--- src/rtl/conv_window_addr_gen_pkg.sv ---
// Shared types and elaboration-time helpers for the convolution window address generator.
package conv_window_addr_gen_pkg;

  typedef enum logic [1:0] {
    StIdle = 2'd0,
    StRun  = 2'd1,
    StDone = 2'd2
  } state_e;

  // Bits needed to hold the values 0..n-1, never less than one.
  function automatic int unsigned cnt_width(input int unsigned n);
    return (n <= 2) ? 1 : $clog2(n);
  endfunction

  // Number of window origins along one axis for a given stride (0 behaves as 1).
  function automatic int unsigned win_count(input int unsigned img, input int unsigned k,
                                            input int unsigned s);
    int unsigned s_eff;
    s_eff = (s == 0) ? 1 : s;
    return (img - k) / s_eff + 1;
  endfunction

endpackage

--- src/rtl/conv_window_addr_gen_wrap_counter.sv ---
// Wrapping counter with runtime limit; exposes its next value so the parent can register
// derived outputs on the same edge the count moves.
module conv_window_addr_gen_wrap_counter #(
  parameter int unsigned W = 4
) (
  input  logic         i_clk,
  input  logic         i_rst,
  input  logic         i_clr,
  input  logic         i_en,
  input  logic [W-1:0] i_max,
  output logic [W-1:0] o_next,
  output logic         o_carry
);

  logic [W-1:0] r_count;

  always_comb begin
    o_carry = i_en & (r_count == i_max);
    if (i_clr) begin
      o_next = '0;
    end else if (o_carry) begin
      o_next = '0;
    end else if (i_en) begin
      o_next = r_count + W'(1);
    end else begin
      o_next = r_count;
    end
  end

  always_ff @(posedge i_clk or negedge i_rst) begin
    if (!i_rst) begin
      r_count <= '0;
    end else begin
      r_count <= o_next;
    end
  end

endmodule

--- src/rtl/conv_window_addr_gen.sv ---
// Walks every KxK window of an IMG_W x IMG_H word image at a runtime stride, issuing one
// read address per valid/ready handshake.
module conv_window_addr_gen
  import conv_window_addr_gen_pkg::*;
#(
  parameter int unsigned AW    = 9,
  parameter int unsigned IMG_W = 16,
  parameter int unsigned IMG_H = 16,
  parameter int unsigned K     = 4,
  parameter int unsigned WORD  = 4,
  parameter int unsigned PW    = 4
) (
  input  logic          i_clk,
  input  logic          i_rst,
  input  logic          i_start,
  input  logic [AW-1:0] i_base_addr,
  input  logic [1:0]    i_stride,
  output logic          o_addr_valid,
  input  logic          i_addr_ready,
  output logic [AW-1:0] o_addr,
  output logic          o_win_first,
  output logic          o_win_last,
  output logic [PW-1:0] o_pos_x,
  output logic [PW-1:0] o_pos_y,
  output logic          o_busy,
  output logic          o_done
);

  localparam int unsigned KW = cnt_width(K);

  localparam logic [PW-1:0] MaxX1 = PW'(win_count(IMG_W, K, 1) - 1);
  localparam logic [PW-1:0] MaxX2 = PW'(win_count(IMG_W, K, 2) - 1);
  localparam logic [PW-1:0] MaxX3 = PW'(win_count(IMG_W, K, 3) - 1);
  localparam logic [PW-1:0] MaxY1 = PW'(win_count(IMG_H, K, 1) - 1);
  localparam logic [PW-1:0] MaxY2 = PW'(win_count(IMG_H, K, 2) - 1);
  localparam logic [PW-1:0] MaxY3 = PW'(win_count(IMG_H, K, 3) - 1);

  state_e r_state, w_state_d;

  logic [AW-1:0] r_base;
  logic [1:0]    r_s;
  logic [PW-1:0] r_max_x, r_max_y;
  logic [1:0]    w_s_eff;
  logic [PW-1:0] w_max_x_sel, w_max_y_sel;

  logic [AW-1:0] r_addr, w_addr_d;
  logic          r_valid, w_valid_d;
  logic          r_first, w_first_d;
  logic          r_last, w_last_d;
  logic          r_busy, w_busy_d;
  logic          r_done, w_done_d;
  logic [PW-1:0] r_pos_x, r_pos_y;

  logic          w_start_acc, w_xfer, w_walk_end;
  logic [KW-1:0] w_kx_next, w_ky_next;
  logic [PW-1:0] w_px_next, w_py_next;
  logic          w_kx_carry, w_ky_carry, w_px_carry, w_py_carry;
  logic [AW-1:0] w_row, w_elem;

  assign w_start_acc = (r_state == StIdle) & i_start;
  assign w_xfer      = r_valid & i_addr_ready;
  assign w_walk_end  = w_py_carry;
  assign w_s_eff     = (i_stride == 2'd0) ? 2'd1 : i_stride;

  always_comb begin
    unique case (w_s_eff)
      2'd2: begin
        w_max_x_sel = MaxX2;
        w_max_y_sel = MaxY2;
      end
      2'd3: begin
        w_max_x_sel = MaxX3;
        w_max_y_sel = MaxY3;
      end
      default: begin
        w_max_x_sel = MaxX1;
        w_max_y_sel = MaxY1;
      end
    endcase
  end

  always_ff @(posedge i_clk or negedge i_rst) begin
    if (!i_rst) begin
      r_base  <= '0;
      r_s     <= 2'd1;
      r_max_x <= '0;
      r_max_y <= '0;
    end else if (w_start_acc) begin
      r_base  <= i_base_addr;
      r_s     <= w_s_eff;
      r_max_x <= w_max_x_sel;
      r_max_y <= w_max_y_sel;
    end
  end

  // Carry chain: kx fastest, then ky, pos_x, pos_y.
  conv_window_addr_gen_wrap_counter #(.W(KW)) u_kx (
    .i_clk   (i_clk),
    .i_rst   (i_rst),
    .i_clr   (w_start_acc),
    .i_en    (w_xfer),
    .i_max   (KW'(K - 1)),
    .o_next  (w_kx_next),
    .o_carry (w_kx_carry)
  );

  conv_window_addr_gen_wrap_counter #(.W(KW)) u_ky (
    .i_clk   (i_clk),
    .i_rst   (i_rst),
    .i_clr   (w_start_acc),
    .i_en    (w_kx_carry),
    .i_max   (KW'(K - 1)),
    .o_next  (w_ky_next),
    .o_carry (w_ky_carry)
  );

  conv_window_addr_gen_wrap_counter #(.W(PW)) u_px (
    .i_clk   (i_clk),
    .i_rst   (i_rst),
    .i_clr   (w_start_acc),
    .i_en    (w_ky_carry),
    .i_max   (r_max_x),
    .o_next  (w_px_next),
    .o_carry (w_px_carry)
  );

  conv_window_addr_gen_wrap_counter #(.W(PW)) u_py (
    .i_clk   (i_clk),
    .i_rst   (i_rst),
    .i_clr   (w_start_acc),
    .i_en    (w_px_carry),
    .i_max   (r_max_y),
    .o_next  (w_py_next),
    .o_carry (w_py_carry)
  );

  // Address of the element the counters are about to point at; wraps silently mod 2^AW.
  assign w_row  = AW'(w_py_next) * AW'(r_s) + AW'(w_ky_next);
  assign w_elem = w_row * AW'(IMG_W) + AW'(w_px_next) * AW'(r_s) + AW'(w_kx_next);

  always_ff @(posedge i_clk or negedge i_rst) begin
    if (!i_rst) begin
      r_state <= StIdle;
    end else begin
      r_state <= w_state_d;
    end
  end

  always_comb begin
    w_state_d = r_state;
    unique case (r_state)
      StIdle:  if (i_start) w_state_d = StRun;
      StRun:   if (w_walk_end) w_state_d = StDone;
      StDone:  w_state_d = StIdle;
      default: w_state_d = StIdle;
    endcase
  end

  always_comb begin
    w_addr_d  = r_addr;
    w_first_d = r_first;
    w_last_d  = r_last;
    w_valid_d = (w_state_d == StRun);
    w_busy_d  = (w_state_d != StIdle);
    w_done_d  = (w_state_d == StDone);
    if (w_start_acc) begin
      w_addr_d  = i_base_addr;
      w_first_d = 1'b1;
      w_last_d  = (K == 1);
    end else if (w_walk_end) begin
      w_addr_d  = r_base;
      w_first_d = 1'b0;
      w_last_d  = 1'b0;
    end else if (w_xfer) begin
      w_addr_d  = r_base + w_elem * AW'(WORD);
      w_first_d = (w_kx_next == '0) && (w_ky_next == '0);
      w_last_d  = (w_kx_next == KW'(K - 1)) && (w_ky_next == KW'(K - 1));
    end
  end

  always_ff @(posedge i_clk or negedge i_rst) begin
    if (!i_rst) begin
      r_addr  <= '0;
      r_valid <= 1'b0;
      r_first <= 1'b0;
      r_last  <= 1'b0;
      r_busy  <= 1'b0;
      r_done  <= 1'b0;
      r_pos_x <= '0;
      r_pos_y <= '0;
    end else begin
      r_addr  <= w_addr_d;
      r_valid <= w_valid_d;
      r_first <= w_first_d;
      r_last  <= w_last_d;
      r_busy  <= w_busy_d;
      r_done  <= w_done_d;
      r_pos_x <= w_px_next;
      r_pos_y <= w_py_next;
    end
  end

  assign o_addr       = r_addr;
  assign o_addr_valid = r_valid;
  assign o_win_first  = r_first;
  assign o_win_last   = r_last;
  assign o_pos_x      = r_pos_x;
  assign o_pos_y      = r_pos_y;
  assign o_busy       = r_busy;
  assign o_done       = r_done;

endmodule

--- config.mk ---
export PLATFORM = asap7
export DESIGN_NAME = conv_window_addr_gen
export DESIGN_NICKNAME = d
export VERILOG_FILES = /design/src/rtl/conv_window_addr_gen_pkg.sv /design/src/rtl/conv_window_addr_gen_wrap_counter.sv /design/src/rtl/conv_window_addr_gen.sv
export SDC_FILE = /design/constraint.sdc
export NUM_CORES = 1
export LEC_CHECK = 0
export BUFFER_PORTS_ARGS = -buffer_cell BUFx2_ASAP7_75t_R
export CAP_MARGIN = 15
export CORE_AREA = 1 1 11.7 9.3
export CORNER = TC
export CTS_CLUSTER_DIAMETER = 8
export DETAILED_ROUTE_END_ITERATION = 6
export DIE_AREA = 0 0 12.7 10.3
export PLACE_DENSITY_LB_ADDON = 0.15
export SLEW_MARGIN = 10
export SYNTH_ARGS = -nofsm -noshare
export SYNTH_HDL_FRONTEND = slang
export SYNTH_SLANG_ARGS = --single-unit
--- constraint.sdc ---
# times in ps, capacitances in fF
create_clock -name i_clk -period 600 [get_ports i_clk]
set_input_delay 60 -clock i_clk [delete_from_list [all_inputs] [get_ports i_clk]]
set_output_delay 60 -clock i_clk [all_outputs]
set_load 0.5 [all_outputs]
Word level (Yosys, flattened, before mapping)
Cells that the tools add are included.
{ "classes": {"add_sub_neg": 8, "multipliers": 2, "div": 0, "magnitude_cmp": 0, "n_eq_ne": 11, "n_shift": 0, "n_mux": 26, "n_bitwise": 6, "reduce_logical": 8} }
{ "ops": {"columns": ["cell", "n"], "rows": [
  ["9-bit 2-to-1 mux", 3],
  ["4-bit 2-to-1 mux", 6],
  ["2-bit 2-to-1 mux", 9],
  ["2-bit equality test (second input constant)", 7],
  ["9-bit adder", 1],
  ["4-bit by 1-bit adder with 4-bit output (second input constant)", 2],
  ["4-bit equality test", 2],
  ["2-bit zero test", 4],
  ["4-bit case mux with 2 select lines", 1],
  ["7-bit by 2-bit adder with 7-bit output", 1],
  ["7-bit by 6-bit adder with 7-bit output", 1],
  ["1-bit bitwise AND", 6],
  ["4-bit by 2-bit multiplier with 6-bit output", 1],
  ["1-bit 2-to-1 mux", 6],
  ["2-bit by 1-bit adder with 2-bit output (second input constant)", 2],
  ["2-bit by 1-bit equality test with 1-bit output (second input constant)", 2],
  ["4-bit by 2-bit multiplier with 3-bit output", 1],
  ["2-bit case mux with 2 select lines", 1],
  ["3-bit by 2-bit adder with 3-bit output", 1],
  ["3-bit nonzero test", 1],
  ["1-bit logical AND", 2],
  ["2-bit nonzero test", 1]
]} }
{ "totals": {"ff_bits": 43, "latchBits": 0, "mem_bits_rw": 0, "mem_bits_ro": 0, "inputBits": 15, "out_inout_bits": 22, "elab_cells": 75, "memories": 0} }

Longest topological paths before layout
Gate-level depths: netlist (run 1).
{ "logic_depth": {"word_depth": 15, "depth_mapped": 19, "mapped_depth_nobuf": 17} }

Cells and area by module
Synthesis (run 1) repeated with hierarchy kept, for this count alone.
{ "hier_totals": {"hier_cells": 364, "hier_area_um2": 49.762} }
{ "modules_own_cells": {"columns": ["mod", "n_inst", "cells_per_inst", "area_each_um2", "seq_area_each_um2"], "rows": [
  ["conv_window_addr_gen", 1, 270, 36.523, 13.647],
  ["conv_window_addr_gen_wrap_counter (u_px ...)", 2, 29, 4.243, 1.516],
  ["conv_window_addr_gen_wrap_counter (u_kx ...)", 2, 18, 2.377, 0.758]
]} }

Worst setup path before layout (run 1)
OpenSTA, ideal clock, no wires.
{ "synth_timing": {"kind": "reg2reg", "start": "reg u_kx.r_count[1]", "end": "reg r_addr[7] (netlist: o_addr[7])", "setup_ps": 24.1, "arrival_ps": 600.7, "t_required_ps": 575.9, "slack_ps": -24.8, "path_stages_with_launch": 18, "path_buffers": 1, "synth_period_minus_slack_ps": 624.8, "path_cell_list": "DFFASRHQNx1 OR2x2 OR4x2 OA21x2 BUFx3 AND3x1 XNOR2x2 XNOR2x2 AND4x1 FAx1 AO21x1 OA21x2 OA21x2 FAx1 XOR2x2 XNOR2x2 OA211x2 AOI21x1"} }
{ "synth_via": {"elab_chain_len": 15, "elab_cells_between_ends": 28, "classes_between": "5 x add/sub; 2 x mul; 1 x eq/ne; 15 x mux; 4 x bitwise; 1 x reduce/logical"} }
{ "synth_rtl": {"columns": ["item", "line_no", "source"], "rows": [
  ["start: declaration", "conv_window_addr_gen_wrap_counter.sv:15", "logic [W-1:0] r_count;"],
  ["start signal: assignment", "conv_window_addr_gen_wrap_counter.sv:34", "r_count <= o_next;"],
  ["2-bit equality test", "conv_window_addr_gen_wrap_counter.sv:18", "o_carry = i_en & (r_count == i_max);"],
  ["1-bit bitwise AND (3 in series)", "conv_window_addr_gen_wrap_counter.sv:18", null],
  ["4-bit 2-to-1 mux / 1-bit bitwise AND (equally long branches)", "conv_window_addr_gen_wrap_counter.sv:23, conv_window_addr_gen_wrap_counter.sv:18", null],
  ["4-bit 2-to-1 mux", "conv_window_addr_gen_wrap_counter.sv:21", "end else if (o_carry) begin"],
  ["4-bit 2-to-1 mux", "conv_window_addr_gen_wrap_counter.sv:19", "if (i_clr) begin"],
  ["4-bit by 2-bit multiplier with 3-bit output", "conv_window_addr_gen.sv:138", "assign w_row = AW'(w_py_next) * AW'(r_s) + AW'(w_ky_next);"],
  ["3-bit by 2-bit adder with 3-bit output", "conv_window_addr_gen.sv:138", null],
  ["7-bit by 6-bit adder with 7-bit output", "conv_window_addr_gen.sv:139", "assign w_elem = w_row * AW'(IMG_W) + AW'(w_px_next) * AW'(r_s) + AW'(w_kx_next);"],
  ["7-bit by 2-bit adder with 7-bit output", "conv_window_addr_gen.sv:139", null],
  ["9-bit adder", "conv_window_addr_gen.sv:175", "w_addr_d = r_base + w_elem * AW'(WORD);"],
  ["9-bit 2-to-1 mux", "conv_window_addr_gen.sv:174", "end else if (w_xfer) begin"],
  ["9-bit 2-to-1 mux", "conv_window_addr_gen.sv:170", "end else if (w_walk_end) begin"],
  ["9-bit 2-to-1 mux", "conv_window_addr_gen.sv:166", "if (w_start_acc) begin"],
  ["end signal: assignment", "conv_window_addr_gen.sv:192", "r_addr <= w_addr_d;"],
  ["end: declaration", "conv_window_addr_gen.sv:46", "logic [AW-1:0] r_addr, w_addr_d;"]
]} }
Several ways; a longest one is shown, not always the timed one. The select of a mux whose other input is x is not followed.
A chain may end at the register's enable or synchronous reset.

Worst setup path after layout (run 1)
Same ends and word-level chain as after synthesis.

==> results of run 1 <==
==> state kept, by name (all words and copies together) (netlist names) <==
signal / count
o_addr: 9
r_base: 9
u_px.r_count: 4
u_py.r_count: 4
r_max_y: 3
r_s: 2
u_kx.r_count: 2
u_ky.r_count: 2
o_addr_valid: 1
o_busy: 1
o_done: 1
o_win_first: 1
o_win_last: 1
==> per-layer routing <==
metal	up-vias	GRT usage	routed length, um
M3	196	0.152	395
M7	-	0	0
M2	1721	0.216	352
M6	0	0	0
M1	1191	-	-
M5	0	0.0190	21
M4	30	0.0184	95
==> metrics by stage <==
step | cells | power, W | worst slack (ps)
6_report | 481 | 0.000395 | -12.1
5_1_grt | 481 | 0.000410 | -28.5
4_1_cts | 481 | 0.000396 | -10.9
3_5_place_dp | 473 | 0.000345 | -11.3
3_3_place_gp | 473 | 0.000344 | -6.95
2_1_floorplan | 347 | 0.000296 | -24.2
==> cells in the mapped netlist, types with 2 or more instances <==
master,n
AND2x2,9
MAJx2,3
FAx1,7
OA211x2,6
OR5x1,5
BUFx2,9
AND5x1,2
AND3x2,2
NAND2x1,18
AND3x1,10
XNOR2x2,22
XOR2x2,9
OR3x1,10
INVx2,2
AOI21x1,3
NOR2x1,9
OR2x2,6
OAI21x1,5
NAND3x1,5
BUFx6f,3
INVx1,50
OA21x2,18
DFFASRHQNx1,40
OR4x1,7
AND4x1,4
AO21x1,28
==> logic make-up after synthesis <==
group                    after synthesis  share of synthesized area
XOR/XNOR                              32                      0.122
buffers and inverters                 65                     0.0828
adder cells (fa/ha/maj)               10                     0.0433
AO/OA/AOI/OAI                         69                      0.178
AND/OR/NAND/NOR                       91                      0.212
flip-flops                            40                      0.360
other                                  1                    0.00104
==> final cells by class <==
| class | count | area, sq um |
|---|---|---|
| sequential | 40 | 15.2 |
| inverter | 52 | 2.33 |
| fill | 483 | 34.4 |
| multi-input combinational | 202 | 23.5 |
| tap | 60 | 1.75 |
| clock inverter | 2 | 0.175 |
| timing repair buffer | 79 | 6.44 |
| tie | 40 | 1.75 |
| clock buffer | 6 | 0.685 |
==> timing repair <==
item	4_1_cts	5_1_grt
setup endpoints to repair	2	3
endpoints found under the hold margin	0	0
gates cloned	0	0
resized for setup	1	1
pin swaps	0	0
==> critical path, cell delays in order, from the launching register on <==
cell and delay (ps):
DFFASRHQNx1 79, OR2x2 33, OR4x2 51, OA21x2 29, AND3x4 28, XNOR2x2 27, XNOR2x2 30, AND4x1 36
FAx1 28, AO21x1 28, OA21x2 17, OA21x2 25, FAx1 58, XOR2x2 44, XNOR2x2 34, OA211x2 32
AOI21x1 13
==> report_power, final <==
group | leakage [nW] | total, W | switching [W] | internal (W)
Sequential | 6.81 | 0.000121 | 0.0000182 | 0.000102
Combinational | 34.5 | 0.000223 | 0.0000994 | 0.000124
Clock | 1.04 | 0.0000516 | 0.0000291 | 0.0000224
Total | 42.3 | 0.000395 | 0.000147 | 0.000249
==> worst paths after layout <==
check	start	to	slack (ps)	cells after the start
max in group asynchronous	i_rst	r_s[0]	497	1
min reg2reg	o_win_last	o_win_last	70	2
max	u_kx.r_count[1]	o_addr[7]	-12	16
min	i_stride[1]	r_max_y[3]	21	3
min in group asynchronous	i_rst	r_max_y[3]	30	1
max reg2reg	u_kx.r_count[1]	o_addr[7]	-12	16
==> qor.txt, run 1 <==
Initial DRC count - 49
Power density over cell area - 7630 nW/um^2
Vias in the first global route - 2975
Ys flop type - DFFASRHQNx1
Number of vias per cell - 6.52
Worst slew pin tran - 190 ps
Setup Skew - 4.92 ps
Final setup vio count - 2
Commonest non-fill, non-tap cell in the layout - INVx1
Rows - 30
CP Data Required Time - 639 ps
Num Clock Sinks - 40
CP Class - reg2reg
Share of cells above drive strength 1 - 0.413
I/O pin cnt - 37
Rel. slew slack - 0.406
Vias - 3138
Fin util - 0.601
Main area contributors after synthesis - DFFASRHQNx1 (36%), XNOR2x2 (8.4%), AO21x1 (5.8%)
Final RePlAce weighted congestion - 0.594
Dpl cell area - 50.9 sq um
DRC - 0
Number of diodes - 0
Leak - 42.3 nW
Startpoint types - flip-flop
Total GRT Usage - 0.0827
Die width - 12.7 um
Largest net degree at the start of global routing - 41
Final Hold Fails - 0
Core Area - 86.2 sq um
Cell area after synthesis - 42.1 sq um
CP arrival - 651 ps
Final nets - 442
#FFs+latches synth - 40
Sequential share of the synthesized area - 0.360
Final WL - 864 um
Final hold slack - 21.2 ps
CTS tree - built
Yosys top cell area share - 0.360
Clock-pin slew on the worst setup and hold paths - 28 ps
Layout Area Growth over Synthesis - 23.1%
Max Slew Vio Count - 0
Final min period - 612 ps
Port Buf Inserts - 36
TNS Setup - -20.3 ps
H-tree depth - 2
Global route total overflow - 0
First-pass GRT wire length - 1410 um
Post-CTS setup buffers - 0
Final worst path period share - 1.02
Clk Tree Root Cell - BUFx4
Die area - 131 sq um
Most frequent cells in the layout - INVx1 (48), BUFx3 (42), DFFASRHQNx1 (40), TIEHIx1 (40), BUFx2 (36)
Unique masters post-synth - 42
Synth Warn # - 1
# hold bufs at CTS - 0
Synthesized instance count - 308
Initial Util - 0.488
Max Cap Violations - 0
Die height - 10.3 um
Status - finished with violations
Final Cell Area - 51.8 sq um
FMAX - 1630 MHz
Setup ws final - -12.1 ps
Clock Latency Late Sink - 59 ps
Total CTS buffers - 5
Detail Placement HPWL - 683 um
Violated checks - negative setup slack
RSZ-0062 raised after global routing - true
Synth async-reset ratio - 1.00
Average wire per standard cell - 1.80 um
Clock Tree Buf Depth - 2
DR pass1 iterations - 4
Hold Crit Class - in2reg
Crit Path Max Fanout - 5
Setup crit end kind - flip-flop
ANT nets after route - 0
Worst vdd ir - 0.00283 V
Syn Area/Cell - 0.137 sq um
Area leader, netlist - DFFASRHQNx1
(Power assumes the default switching activity.)
==> run 2, diff against run 1 <==
--- a/config.mk
+++ b/config.mk
@@ -7,13 +7,15 @@
 export LEC_CHECK = 0
 export BUFFER_PORTS_ARGS = -buffer_cell BUFx2_ASAP7_75t_R
 export CAP_MARGIN = 15
-export CORE_AREA = 1 1 11.7 9.3
+export CORE_AREA = 1 1 12.7 10
 export CORNER = TC
 export CTS_CLUSTER_DIAMETER = 8
 export DETAILED_ROUTE_END_ITERATION = 6
-export DIE_AREA = 0 0 12.7 10.3
+export DIE_AREA = 0 0 13.7 11
 export PLACE_DENSITY_LB_ADDON = 0.15
 export SLEW_MARGIN = 10
 export SYNTH_ARGS = -nofsm -noshare
 export SYNTH_HDL_FRONTEND = slang
+export SYNTH_HIERARCHICAL = 1
+export SYNTH_MINIMUM_KEEP_SIZE = 0
 export SYNTH_SLANG_ARGS = --single-unit
==> run 2 against run 1 <==
The run still ends with negative setup slack unresolved. Synthesized cell count up 18%. Combinational power about the same. Global-route usage fell by 0.25 points. First-iteration DRC count grew 100%.
==> qor.txt, run 2 <==
Critical path's slowest cell - DFFASRHQNx1
Rows - 33
Clk Tree Root Cell - BUFx4
Commonest non-fill, non-tap cell in the layout - INVx1
Vias - 3689
Critical path cell sequence - INVx2, NAND2x2, INVx4, AND3x4, AND3x4, INVx3, OR5x1, BUFx3, INVx2, INVx1, OR5x1, AND3x4, XOR2x1, OR5x1, AND2x2, AOI22x1, OA211x2, OA31x2, OA211x2, OA21x2, OA221x2
Synth Warn # - 36
Power density over cell area - 6650 nW/um^2
Average wire per standard cell - 1.67 um
Crit Path Max Fanout - 9
Share of cells above drive strength 1 - 0.377
Max Slew Vio Count - 0
Number of diodes - 0
CTS tree - built
Setup Skew - 5.79 ps
Cell area after synthesis - 49.8 sq um
DP Cell Count - 554
Port Buf Inserts - 36
Area leader, netlist - DFFASRHQNx1
Final worst path period share - 1.07
Startpoint types - flip-flop
Global route total overflow - 0
Worst slew pin tran - 120 ps
Final setup vio count - 3
Layout Area Growth over Synthesis - 23.4%
Pre-CTS setup slack - -45.7 ps
Unique masters post-synth - 45
Most frequent cells in the layout - INVx1 (61), TIEHIx1 (58), BUFx3 (49), DFFASRHQNx1 (48), BUFx2 (36)
CP arrival - 686 ps
Rel. slew slack - 0.626
Synthesized instance count - 364
Synth async-reset ratio - 1.00
Main area contributors after synthesis - DFFASRHQNx1 (37%), INVx1 (6.0%), OA21x2 (3.5%)
Largest net degree at the start of global routing - 36
Total GRT Usage - 0.0802
Clock Latency Late Sink - 61 ps
Post-synth top cells - INVx1 (68), DFFASRHQNx1 (48), NAND2x1 (19)
Status - finished with violations
DR pass1 iterations - 4
Number of vias per cell - 6.53
Worst path max stage delay - 70 ps
Final nets - 519
Clock-pin slew on the worst setup and hold paths - 31 ps
First-pass GRT wire length - 1620 um
Setup crit end kind - flip-flop
Hold Crit Class - in2async
Detail Placement HPWL - 746 um
Total CTS buffers - 5
Final min period - 643 ps
#FFs+latches synth - 48
FMAX - 1550 MHz
Num Clock Sinks - 48
I/O pin cnt - 37
# hold bufs at CTS - 0
Worst vdd ir - 0.00176 V
ANT nets after route - 0
Final Hold Fails - 0
Fin util - 0.591
Max Cap Violations - 0
Initial Util - 0.479
Final hold slack - 7.63 ps
RSZ-0062 raised after global routing - true
Fillers - 579
Most frequent cell after synthesis - INVx1
CP Data Required Time - 643 ps
CP Class - reg2reg
Leak - 49.9 nW
Core Area - 104 sq um
Non-Filler Instances - 565
Setup ws final - -43.2 ps
Final RePlAce weighted congestion - 0.550
Final WL - 941 um
Syn Area/Cell - 0.137 sq um
Violated checks - negative setup slack
Die height - 11 um
Yosys top cell area share - 0.366
Die area - 151 sq um
Vias in the first global route - 3523
Ys flop type - DFFASRHQNx1
Sequential share of the synthesized area - 0.366
DRC - 0
H-tree depth - 2
Clock Tree Buf Depth - 2
Initial DRC count - 98
Die width - 13.7 um
[run 2: changes by cell type after synthesis, sizes merged, moves of 6 or more]
cell       change
AOI22         +10
AND4           +6
XNOR2          -6
DFFASRHQN      +8
AO21          -11
OAI21          +6
INV           +20
[run 2: critical path, delay by kind of cell (launching register included)]
kind | cells | cell delay, ps
AND/OR/NAND/NOR | 8 | 285
AO/OA/AOI/OAI | 6 | 157
buffers and inverters | 6 | 83
flip-flops | 1 | 70
XOR/XNOR | 1 | 27
[run 2: area by class of cell]
cell class / instances / area, sq um / share of cell area
clock buffers: 6 / 0.685 / 0.0112
multi-input cells: 225 / 27.3 / 0.445
flip-flops and latches: 48 / 18.2 / 0.296
inverters: 72 / 3.44 / 0.0560
repair buffers: 86 / 7.06 / 0.115
well taps: 66 / 1.92 / 0.0313
clock inverters: 2 / 0.175 / 0.00285
tie cells: 60 / 2.62 / 0.0427
[run 2: per-layer routing]
layer	up-vias	wire length, um	share of wire	global-route usage
M7	-	0	0	0
M6	0	0	0	0
M5	0	30	0.032	0.0211
M4	41	79	0.084	0.0140
M3	198	440	0.47	0.154
M2	2026	390	0.41	0.204
M1	1424	-	-	-
[run 2: kinds of logic (layout without fill, tap and decap cells)]
logic type / count (synthesis) / count (layout) / share of synthesized area
adders and majority gates: 8 / 8 / 0.0299
other: 6 / 60 / 0.00527
DFF: 48 / 48 / 0.366
xor gates and xnor gates: 23 / 23 / 0.0768
and+or+nand+nor: 101 / 101 / 0.195
AOI/OAI and AO/OA: 93 / 93 / 0.238
buffers and inverters: 85 / 166 / 0.0894
[run 2: through the flow]
| stage | instance area [sq um] | power, W | setup TNS, ps |
|---|---|---|---|
| floorplan | 52.7 | 0.000312 | -173 |
| global placement | 60.1 | 0.000352 | -89.9 |
| detailed placement | 60.1 | 0.000355 | -108 |
| CTS | 61.4 | 0.000410 | -94.7 |
| global route | 61.4 | 0.000426 | -169 |
| finish | 61.4 | 0.000409 | -97.8 |
[run 2: final timing paths]
check / start / endpoint / slack, ps / cells after the start
worst min-delay path: i_rst / o_addr[1] / 8 / 1
worst max register to register: o_addr_valid / o_addr[8] / -43 / 21
worst min register to register: o_addr[7] / o_addr[7] / 56 / 1
max in group asynchronous: i_rst / r_s[0] / 469 / 2
min in group i_clk: i_base_addr[1] / r_base[1] / 19 / 2
worst max-delay path: o_addr_valid / o_addr[8] / -43 / 21
[run 2: repair_timing]
action,CTS,global route
setup endpoints to repair,3,3
pin swaps,5,2
setup buffers,3,0
resized for setup,3,0
[run 2: where the power goes]
part | switching [W] | internal (W)
clock network | 0.0000329 | 0.0000225
registers | 0.0000194 | 0.000108
logic | 0.000107 | 0.000119
total | 0.000159 | 0.000249
